**src/rtl/controle_pc.sv**
```systemverilog
// Program-counter sequencing controller: fetch wait, execute, I/O wait and halt.
// Define CONTROLE_PC_CONTADOR_EN to add the numInstr retired-instruction counter port.
module controle_pc #(
  parameter int unsigned LAT_MEM    = 2,
  parameter logic [25:0] PC_INICIAL = 26'd0
) (
  input  logic        clock,
  input  logic        reset,
  input  logic [5:0]  opcode,
  input  logic [25:0] pcProx,
  input  logic        ioAck,
  output logic [25:0] pc,
  output logic [1:0]  addOp,
  output logic        ioReq,
  output logic        halt
`ifdef CONTROLE_PC_CONTADOR_EN
  ,
  output logic [31:0] numInstr
`endif
);

  localparam logic [1:0] BUSCA     = 2'd0;
  localparam logic [1:0] EXECUTA   = 2'd1;
  localparam logic [1:0] ESPERA_IO = 2'd2;
  localparam logic [1:0] PARADO    = 2'd3;

  localparam logic [1:0] ADD_HOLD  = 2'b00;
  localparam logic [1:0] ADD_INC   = 2'b01;
  localparam logic [1:0] ADD_COND  = 2'b10;
  localparam logic [1:0] ADD_JUMP  = 2'b11;

  localparam logic [5:0] OP_BEQ  = 6'b010111;
  localparam logic [5:0] OP_BNE  = 6'b011000;
  localparam logic [5:0] OP_BLT  = 6'b011001;
  localparam logic [5:0] OP_BLET = 6'b011010;
  localparam logic [5:0] OP_BGT  = 6'b011011;
  localparam logic [5:0] OP_BGET = 6'b011100;
  localparam logic [5:0] OP_J    = 6'b011101;
  localparam logic [5:0] OP_JAL  = 6'b011110;
  localparam logic [5:0] OP_JR   = 6'b011111;
  localparam logic [5:0] OP_IN   = 6'b100000;
  localparam logic [5:0] OP_OUT  = 6'b100001;
  localparam logic [5:0] OP_HLT  = 6'b111111;

  localparam logic [3:0] CNT_INICIAL = 4'(LAT_MEM - 1);

  logic [1:0]  state_q, state_d;
  logic [3:0]  cnt_q, cnt_d;
  logic [25:0] pc_q, pc_d;
  logic        retire;

  // Next state and adder operation; addOp must settle within the cycle for the adder.
  always_comb begin
    state_d = state_q;
    cnt_d   = CNT_INICIAL;
    addOp   = ADD_HOLD;
    case (state_q)
      BUSCA: begin
        if (cnt_q == 4'd0) begin
          state_d = EXECUTA;
        end else begin
          cnt_d = cnt_q - 4'd1;
        end
      end
      EXECUTA: begin
        state_d = BUSCA;
        case (opcode)
          OP_BEQ, OP_BNE, OP_BLT, OP_BLET, OP_BGT, OP_BGET,
          OP_JAL, OP_JR: addOp = ADD_COND;
          OP_J:          addOp = ADD_JUMP;
          OP_IN, OP_OUT: state_d = ESPERA_IO;
          OP_HLT:        state_d = PARADO;
          default:       addOp = ADD_INC;
        endcase
      end
      ESPERA_IO: begin
        if (ioAck) begin
          addOp   = ADD_INC;
          state_d = BUSCA;
        end
      end
      default: state_d = PARADO;
    endcase
  end

  assign retire = (addOp != ADD_HOLD);
  assign pc_d   = retire ? pcProx : pc_q;

  always_ff @(posedge clock or negedge reset) begin
    if (!reset) begin
      state_q <= BUSCA;
      cnt_q   <= CNT_INICIAL;
      pc_q    <= PC_INICIAL;
    end else begin
      state_q <= state_d;
      cnt_q   <= cnt_d;
      pc_q    <= pc_d;
    end
  end

  assign pc    = pc_q;
  assign ioReq = (state_q == ESPERA_IO);
  assign halt  = (state_q == PARADO);

`ifdef CONTROLE_PC_CONTADOR_EN
  logic [31:0] numInstr_q;

  // PARADO never retires, so the count freezes there without extra gating.
  always_ff @(posedge clock or negedge reset) begin
    if (!reset) begin
      numInstr_q <= 32'd0;
    end else if (retire) begin
      numInstr_q <= numInstr_q + 32'd1;
    end
  end

  assign numInstr = numInstr_q;
`endif

endmodule

```
**config.mk**
```make
export PLATFORM = asap7
export DESIGN_NAME = controle_pc
export DESIGN_NICKNAME = d
export VERILOG_FILES = /design/src/rtl/controle_pc.sv
export SDC_FILE = /design/constraint.sdc
export NUM_CORES = 1
export LEC_CHECK = 0
export BUFFER_PORTS_ARGS = -buffer_cell BUFx2_ASAP7_75t_R
export CAP_MARGIN = 40
export CELL_PAD_IN_SITES_DETAIL_PLACEMENT = 1
export CELL_PAD_IN_SITES_GLOBAL_PLACEMENT = 2
export CORE_MARGIN = 0.75
export CORE_UTILIZATION = 32
export CORNER = BC
export DETAILED_ROUTE_END_ITERATION = 16
export PLACE_DENSITY = 0.9
export SLEW_MARGIN = 0
export SYNTH_ARGS = -nofsm -noshare
export SYNTH_HDL_FRONTEND = slang
export SYNTH_SLANG_ARGS = --single-unit
```
**constraint.sdc**
```tcl
# times in ps, capacitances in fF
create_clock -name clock -period 240 [get_ports clock]
set_input_delay 36 -clock clock [delete_from_list [all_inputs] [get_ports clock]]
set_output_delay 36 -clock clock [all_outputs]
set_load 2 [all_outputs]
```
* Yosys cells after proc, flatten, opt, wreduce, memory -nomap -nowiden
Index checks and enable logic that the tools add are counted.
** Storage, ports and cells
- Register bits :: 32
- Bits in latches :: 0
- Memory bits (writable) :: 0
- Memory bits (read-only) :: 0
- Input port bits :: 35
- Output and inout bits :: 30
- Word-level logic and storage cells :: 37
- Memories kept :: 0
** Operators by class
- $add $sub $neg :: 1
- Multiply operators :: 0
- Div/mod/pow operators :: 0
- Order comparisons :: 0
- Equality and inequality tests :: 17
- Shift operators :: 0
- Multiplexer cells :: 9
- Bitwise operators :: 0
- Reductions and logical operators :: 7
** Operators by type and width (count)
- 6-bit by 5-bit equality test with 1-bit output (second input constant) :: 9
- 6-bit equality test (second input constant) :: 3
- 2-bit one-hot mux with 3 select lines :: 2
- 4-bit 2-to-1 mux :: 2
- 2-bit one-hot mux with 2 select lines :: 2
- 8-bit OR reduction :: 1
- 2-bit equality test (second input constant) :: 2
- 4-bit zero test :: 1
- 2-bit 2-to-1 mux :: 2
- 2-bit != test (second input constant) :: 2
- 4-bit by 1-bit subtractor with 4-bit output (second input constant) :: 1
- 3-bit OR reduction :: 1
- 2-bit by 1-bit equality test with 1-bit output (second input constant) :: 1
- 2-bit zero test :: 1
- 2-bit AND reduction :: 1
- 2-bit nonzero test :: 1
- 2-bit OR reduction :: 1
- 1-bit 2-to-1 mux :: 1

* Logic depth before layout (Yosys ltp)
Gate-level depths: netlist (run 1).
- Word-level depth :: 5
- Gate-level depth with buffers :: 9
- Depth with buffers taken out :: 7

* Least setup slack after synthesis (run 1)
OpenSTA, ideal clock, no wires.
- Kind :: register to register
- From :: reg state_q[0]
- To :: reg pc_q[14], in the netlist pc[14]
- Setup time :: 14.8 ps
- Data arrival time :: 175.5 ps
- Required time :: 225.2 ps
- Slack :: 49.7 ps
- Stages on the path, launching flop included :: 10
- Path buffers :: 2
- Period minus slack after synthesis :: 190.3 ps
- Path through :: DFFASRHQNx1 BUFx6f INVx4 AND4x2 NAND2x2 INVx4 NOR2x2 OAI21x1 BUFx6f AO32x2
** On the way
- Cells in the longest elaborated chain, start to end :: 3
- Elaborated cells between the ends (all ways) :: 4
- Those cells by class :: eq/ne: 2; mux: 1; reduce/logical: 1
** RTL lines
- start, declared :: line 47 : logic [1:0] state_q, state_d;
- start signal, assigned :: line 95 : state_q <= state_d;
- 2-bit equality test / 2-bit by 1-bit equality test with 1-bit output (equally long branches) :: line 57 : case (state_q)
- 2-bit one-hot mux with 2 select lines * :: line 57
- named net addOp[1] :: line 13 : output logic [1:0] addOp,
- 2-bit nonzero test * :: line 86 : assign retire = (addOp != ADD_HOLD);
- end signal, assigned :: line 97 : pc_q <= pc_d;
- end, declared :: line 49 : logic [25:0] pc_q, pc_d;
The timed path passes the listed nets; every way through them passes the cells marked *.
A chain may end at the register's enable or synchronous reset.

* Final worst setup path (run 1)
- From :: reg state_q[0]
- To :: out addOp[0]
** On the way
- Cells in the longest elaborated chain, start to end :: 2
- Elaborated cells between the ends (all ways) :: 3
- Those cells by class :: eq/ne: 2; mux: 1
** RTL lines (line)
- 2-bit equality test / 2-bit by 1-bit equality test with 1-bit output (equally long branches) :: 57
- 2-bit one-hot mux with 2 select lines * :: 57
- end, declared :: 13
Every way passes the cells marked *; elsewhere a longest branch is shown, timed or not.

==> summary.md, run 1 <==
| Metric | Value |
|---|---|
| Tot Pwr | `1060 µW` |
| FF+latch count, synth | `32` |
| Core area | `75.1 µm²` |
| Status | `completed` |
| Final setup violation count | `0` |
| Full die area | `~100 µm²` |
| Port Buffers | `64` |
| P_leak | `0.0145 µW` |
| CTS Buf Count | `5` |
| Clk Latency, worst-skew pair | `36 ps` |
| CP Class | `reg -> out` |
| Largest net degree at the start of global routing | `33` |
| DR iter-0 viols | `a little over 50` |
| Max cap viols | `0` |
| Sequential power share | `0.375` |
| Hold path depth | `3` |
| Routability congestion estimate | `roughly 0.54` |
| Routed wl M3 | `239 µm` |
| Post-Syn Area | `between 20 and 25 µm²` |
| Leading cell type in the layout, fill and taps excluded | `BUFx2` |
| Final Cell Area | `32.8 µm²` |
| Tcrit/Tclk final | `0.917` |
| Ant diodes | `0` |
| Peak supply drop | `roughly 0.0046 V` |
| Type of element launching the critical path | `flip-flop` |
| Die width | `10.2 µm` |
| Hpwl dp | `381 µm` |
| Sequential Area | `12.1 µm²` |
| Drt drc | `0` |
| Vias in the first global route | `1851` |
| Net Switching | `a little under 400 µW` |
| Synthesis Warnings | `1` |
| Hold WS | `9.13 ps` |
| Fin Clk Skew | `around 2.7 ps` |
| TritonCTS clock tree | `built` |
| Synth-to-layout area growth | `33.8%` |
| FP Rows | `32` |
| CP arrival | `184 ps` |
| GRT Total Usage | `0.0620` |
| CTS root buffer | `BUFx2` |
| Clock share of power | `0.122` |
| Average wire per standard cell | `about 1.5 µm` |
| Synth unique cells | `28` |
| Switching Share | `0.364` |
| Die Span Y | `10.2 µm` |
| Worst-Margin Slew | `112 ps` |
| DRT Wirelength | `513 µm` |
| GR Overflow Total | `0` |
| Placed Cells | `321` |
| CTS sink cnt | `32` |
| Max-slew violation count | `0` |
| Worst slew margin | `0.649` |
| M4 wire len | `60 µm` |
| Most frequent cells in the layout | `BUFx2 (69), INVx1 (34), DFFASRHQNx1 (32), TIEHIx1 (32), NOR2x1 (26)` |
| Crit. End Element | `output pin` |
| RSZ-0062 raised after global routing | `no` |
| Max Fclk | `4.54 GHz` |
| Seq/Total Area, Yosys | `0.496` |
| Post-CTS sizing | `0` |
| I/O Pins | `65` |
| Fill cells | `about 530` |
| First-pass DRT Iterations | `4` |
| M2 wire length | `188 µm` |
| Cell Count, Final, Fillers Out | `approximately 330` |
| Worst path required time | `roughly 200 ps` |
| Clock transition at path regs | `21 ps` |
| Area occupied by multi-input gates | `9.39 µm²` |
| First-pass GRT wire length | `800 µm` |
| Setup Total Neg Slack | `0 ps` |
| Layout cell share with drive strength beyond 1 | `0.422` |
| H-tree depth | `2` |
| Fin. Hold Viols | `0` |
| Vias/cell | `5.77` |
| Max clock buf depth | `2` |
| HP Class | `in -> reg` |
| Area after DPL | `31.7 µm²` |
| Vias post-DR | `1914` |
| Initial Util | `0.326` |
| Crit-path max FO | `12` |
| Cts-stage hold buffer count | `0` |
| Power Internal | `676 µW` |
| Routed Antenna Nets | `0` |
| Syn Area/Cell | `0.147 µm²` |
| Count of nets after finishing | `303` |
| Post-layout min period | `220 ps` |
| Cells on worst reg2reg path | `9` |
| Power per cell area | `32400 mW/mm²` |
| Mapped Cells | `roughly 170` |
| Comb power frac | `0.503` |
sequential cells by signal (all words and copies together), names as in the netlist:
signal and cells:
cnt_q 4, pc 26, state_q 2
logic make-up after synthesis:
logic type	Yosys count	synth area share
AOI/OAI and AO/OA	37	0.192
xor gates and xnor gates	1	0.00655
buffers and inverters	47	0.119
DFF	32	0.496
other	1	0.00179
and+or+nand+nor	49	0.185
per-stage QoR:
step	utilization	setup WS [ps]
2_1_floorplan	-	49.7
3_3_place_gp	0.422	27.6
3_5_place_dp	0.422	25.9
4_1_cts	0.433	5.24
5_1_grt	0.436	11.6
6_report	0.436	19.9
Yosys cell counts:
cell type    instances  share of area
DFFASRHQNx1         32           0.50
BUFx3                1         0.0036
OR3x1                2         0.0071
AO31x2               1         0.0095
NOR2x1              26          0.093
AND4x1               2         0.0083
AOI21x1              1         0.0048
INVx1               34          0.061
OAI21x1              1         0.0048
NAND2x2              1         0.0060
AND4x2               1         0.0048
INVx4                2         0.0071
XOR2x2               1         0.0066
AND3x1               7          0.025
AOI211x1             1         0.0071
OR2x2                2         0.0071
BUFx6f               6          0.036
NOR2x2               2          0.012
AO32x1               7          0.033
OA211x2              1         0.0048
AO32x2              17          0.091
AO21x1               3          0.011
BUFx2                4          0.012
OA21x2               2         0.0083
AOI22x1              3          0.018
AND2x2               2         0.0071
NAND2x1              4          0.014
TIEHIx1              1         0.0018
per-layer routing:
layer  up-vias  GRT usage  share of wire
M7           -          0              0
M6           0          0              0
M5           0     0.0242          0.047
M4          35     0.0261           0.12
M3         128      0.122           0.47
M2        1024      0.131           0.37
M1         727          -              -
worst max-delay path, stage by stage, from the launching register on:
cell         delay [ps]
DFFASRHQNx1          58
AO21x1               25
OR2x2                30
NAND2x1              16
BUFx2                17
power groups by stage:
| stage | Clock (µW) | Sequential [µW] | Combinational [µW] |
|---|---|---|---|
| after floorplan | 0 | 393 | 417 |
| after global placement | 0 | 411 | 513 |
| after detailed placement | 0 | 412 | 517 |
| after CTS | 132 | 405 | 521 |
| after global routing | 139 | 406 | 561 |
| final | 130 | 399 | 534 |
final cells by class:
cell class                      instances  area share
Clock buffer                            7      0.0218
Tie cell                               32      0.0427
Tap cell                               64      0.0570
Multi-Input combinational cell         87       0.287
Timing Repair Buffer                   74       0.171
Sequential cell                        32       0.370
Inverter                               36      0.0507
timing repair:
action	4_1_cts	5_1_grt
setup endpoints to repair	1	1
pin swaps	0	0
setup buffers	1	3
worst paths after layout:
kind                             from  endpoint  slack (ps)
setup / recovery           state_q[0]  addOp[0]          20
hold / removal             pcProx[18]    pc[18]           9
setup reg to reg           state_q[0]    pc[17]          28
hold reg to reg              cnt_q[3]  cnt_q[1]          48
max in group asynchronous       reset  cnt_q[0]         184
min in group asynchronous       reset    pc[18]          12
Note: power is estimated with default switching activity, not from simulation.
==> run 2, diff against run 1 <==
Settings changed: BUFFER_PORTS_ARGS -buffer_cell BUFx2_ASAP7_75t_R to -buffer_cell BUFx4_ASAP7_75t_R.
==> summary.md, run 2 (synthesis gave the netlist of run 1 again) <==
| Metric | Value |
|---|---|
| CP arrival | `between 150 and 200 ps` |
| Peak supply drop | `roughly 0.0056 V` |
| HP Class | `in -> async` |
| Worst r2r src | `state_q[0]` |
| Type of element launching the critical path | `flip-flop` |
| Routed Antenna Nets | `0` |
| CTS root buffer | `BUFx2` |
| GR Overflow Total | `0` |
| Crit-path max FO | `6` |
| Initial Util | `0.326` |
| Place WS | `29.5 ps` |
| First-pass DRT Iterations | `4` |
| Final setup violation count | `0` |
| Max clock buf depth | `2` |
| Routability congestion estimate | `0.524` |
| Flop-to-flop setup slack | `39 ps` |
| Tot Pwr | `1160 µW` |
| Cells on worst reg2reg path | `9` |
| Clk Latency, worst-skew pair | `36 ps` |
| Post-CTS sizing | `0` |
| P_leak | `0.0169 µW` |
| RSZ-0062 raised after global routing | `no` |
| Area occupied by multi-input gates | `9.39 µm²` |
| Average wire per standard cell | `approximately 1.5 µm` |
| Core area | `75.1 µm²` |
| Sequential Area | `12.1 µm²` |
| Fill cells | `492` |
| DRT Wirelength | `512 µm` |
| Layout cell share with drive strength beyond 1 | `0.426` |
| Count of nets after finishing | `304` |
| CTS Buf Count | `5` |
| CP Class | `reg -> out` |
| Drt drc | `0` |
| Worst path required time | `between 200 and 250 ps` |
| Max reg flops | `26` |
| Full die area | `between 100 and 150 µm²` |
| R2r endpoint | `pc[19]` |
| GRT Total Usage | `0.0632` |
| Synth-to-layout area growth | `42.8%` |
| Clock transition at path regs | `22 ps` |
| Post-layout min period | `222 ps` |
| Fin. Hold Viols | `0` |
| Port Buffers | `64` |
| Die Span Y | `10.2 µm` |
| Final Cell Area | `34.9 µm²` |
| Max-slew violation count | `0` |
| Most frequent cells in the layout | `BUFx4 (64), INVx1 (34), DFFASRHQNx1 (32), TIEHIx1 (32), NOR2x1 (26)` |
| CP Launch Point | `state_q[1]` |
| Tcrit/Tclk final | `0.923` |
| Crit. End Element | `output pin` |
| Leading cell type in the layout, fill and taps excluded | `BUFx4` |
| Vias/cell | `roughly 5.7` |
| Cell Count, Final, Fillers Out | `334` |
| Max cap viols | `0` |
| Hpwl dp | `377 µm` |
| FP Rows | `32` |
| Fin Clk Skew | `2.77 ps` |
| Vias in the first global route | `~2000` |
| Die width | `10.2 µm` |
| CTS sink cnt | `32` |
| Worst-Margin Slew | `64.1 ps` |
| TritonCTS clock tree | `built` |
| Fin worst setup slack | `between 15 and 20 ps` |
| Ant diodes | `0` |
| Max Fclk | `4.51 GHz` |
| Setup Total Neg Slack | `0 ps` |
| I/O Pins | `65` |
| Area after DPL | `33.5 µm²` |
| Vias post-DR | `1912` |
| Largest net degree at the start of global routing | `33` |
| DR iter-0 viols | `60` |
| Status | `completed` |
| First-pass GRT wire length | `833 µm` |
| Worst slew margin | `0.800` |
| H-tree depth | `2` |
| Placed Cells | `321` |
| Power per cell area | `33200 mW/mm²` |
run 2: cell count changes in the layout (fill, tap and decap cells not counted), sizes merged:
cell  change
BUF       +2
run 2: where the power goes:
| part | total [µW] | switching (µW) | internal (µW) |
|---|---|---|---|
| logic | 594 | 250 | 345 |
| registers | 396 | 70.8 | 325 |
| clock network | 169 | 66.9 | 103 |
run 2: cell type report:
| cell class | count | area share |
|---|---|---|
| tie cells | 32 | 0.0401 |
| repair buffers | 75 | 0.214 |
| well taps | 64 | 0.0534 |
| inverters | 36 | 0.0476 |
| multi-input cells | 87 | 0.269 |
| flip-flops and latches | 32 | 0.347 |
| clock buffers | 8 | 0.0288 |
run 2: worst max path at each step:
| stage | to | slack (ps) |
|---|---|---|
| after floorplan | pc[14] | 50 |
| after global placement | pc[13] | 31 |
| after detailed placement | pc[13] | 30 |
| after CTS | addOp[0] | 7 |
| after global routing | addOp[0] | 12 |
| final | addOp[0] | 18 |
run 2: timing repair:
item / in CTS / in global routing
endpoints found under the setup margin: 1 / 1
setup buffers: 2 / 3
hold buffers: 0 / 0
pin swaps: 0 / 0
run 2: layer usage:
metal | track usage | wire length, µm
M7 | 0 | 0
M6 | 0 | 0
M5 | 0.0234 | 21
M4 | 0.0273 | 59
M3 | 0.128 | 240
M2 | 0.130 | 190
run 2: through the flow:
step	hold WS, ps	util
floorplan	10.2	-
global placement	48.0	0.446
detailed placement	48.5	0.446
CTS	7.58	0.462
global route	6.40	0.465
finish	4.88	0.465
run 2: critical path: stages, from the launching register on:
cell         delay [ps]
DFFASRHQNx1          58
INVx1                19
AO21x1               22
OR2x2                19
NAND2x1              10
BUFx4                20
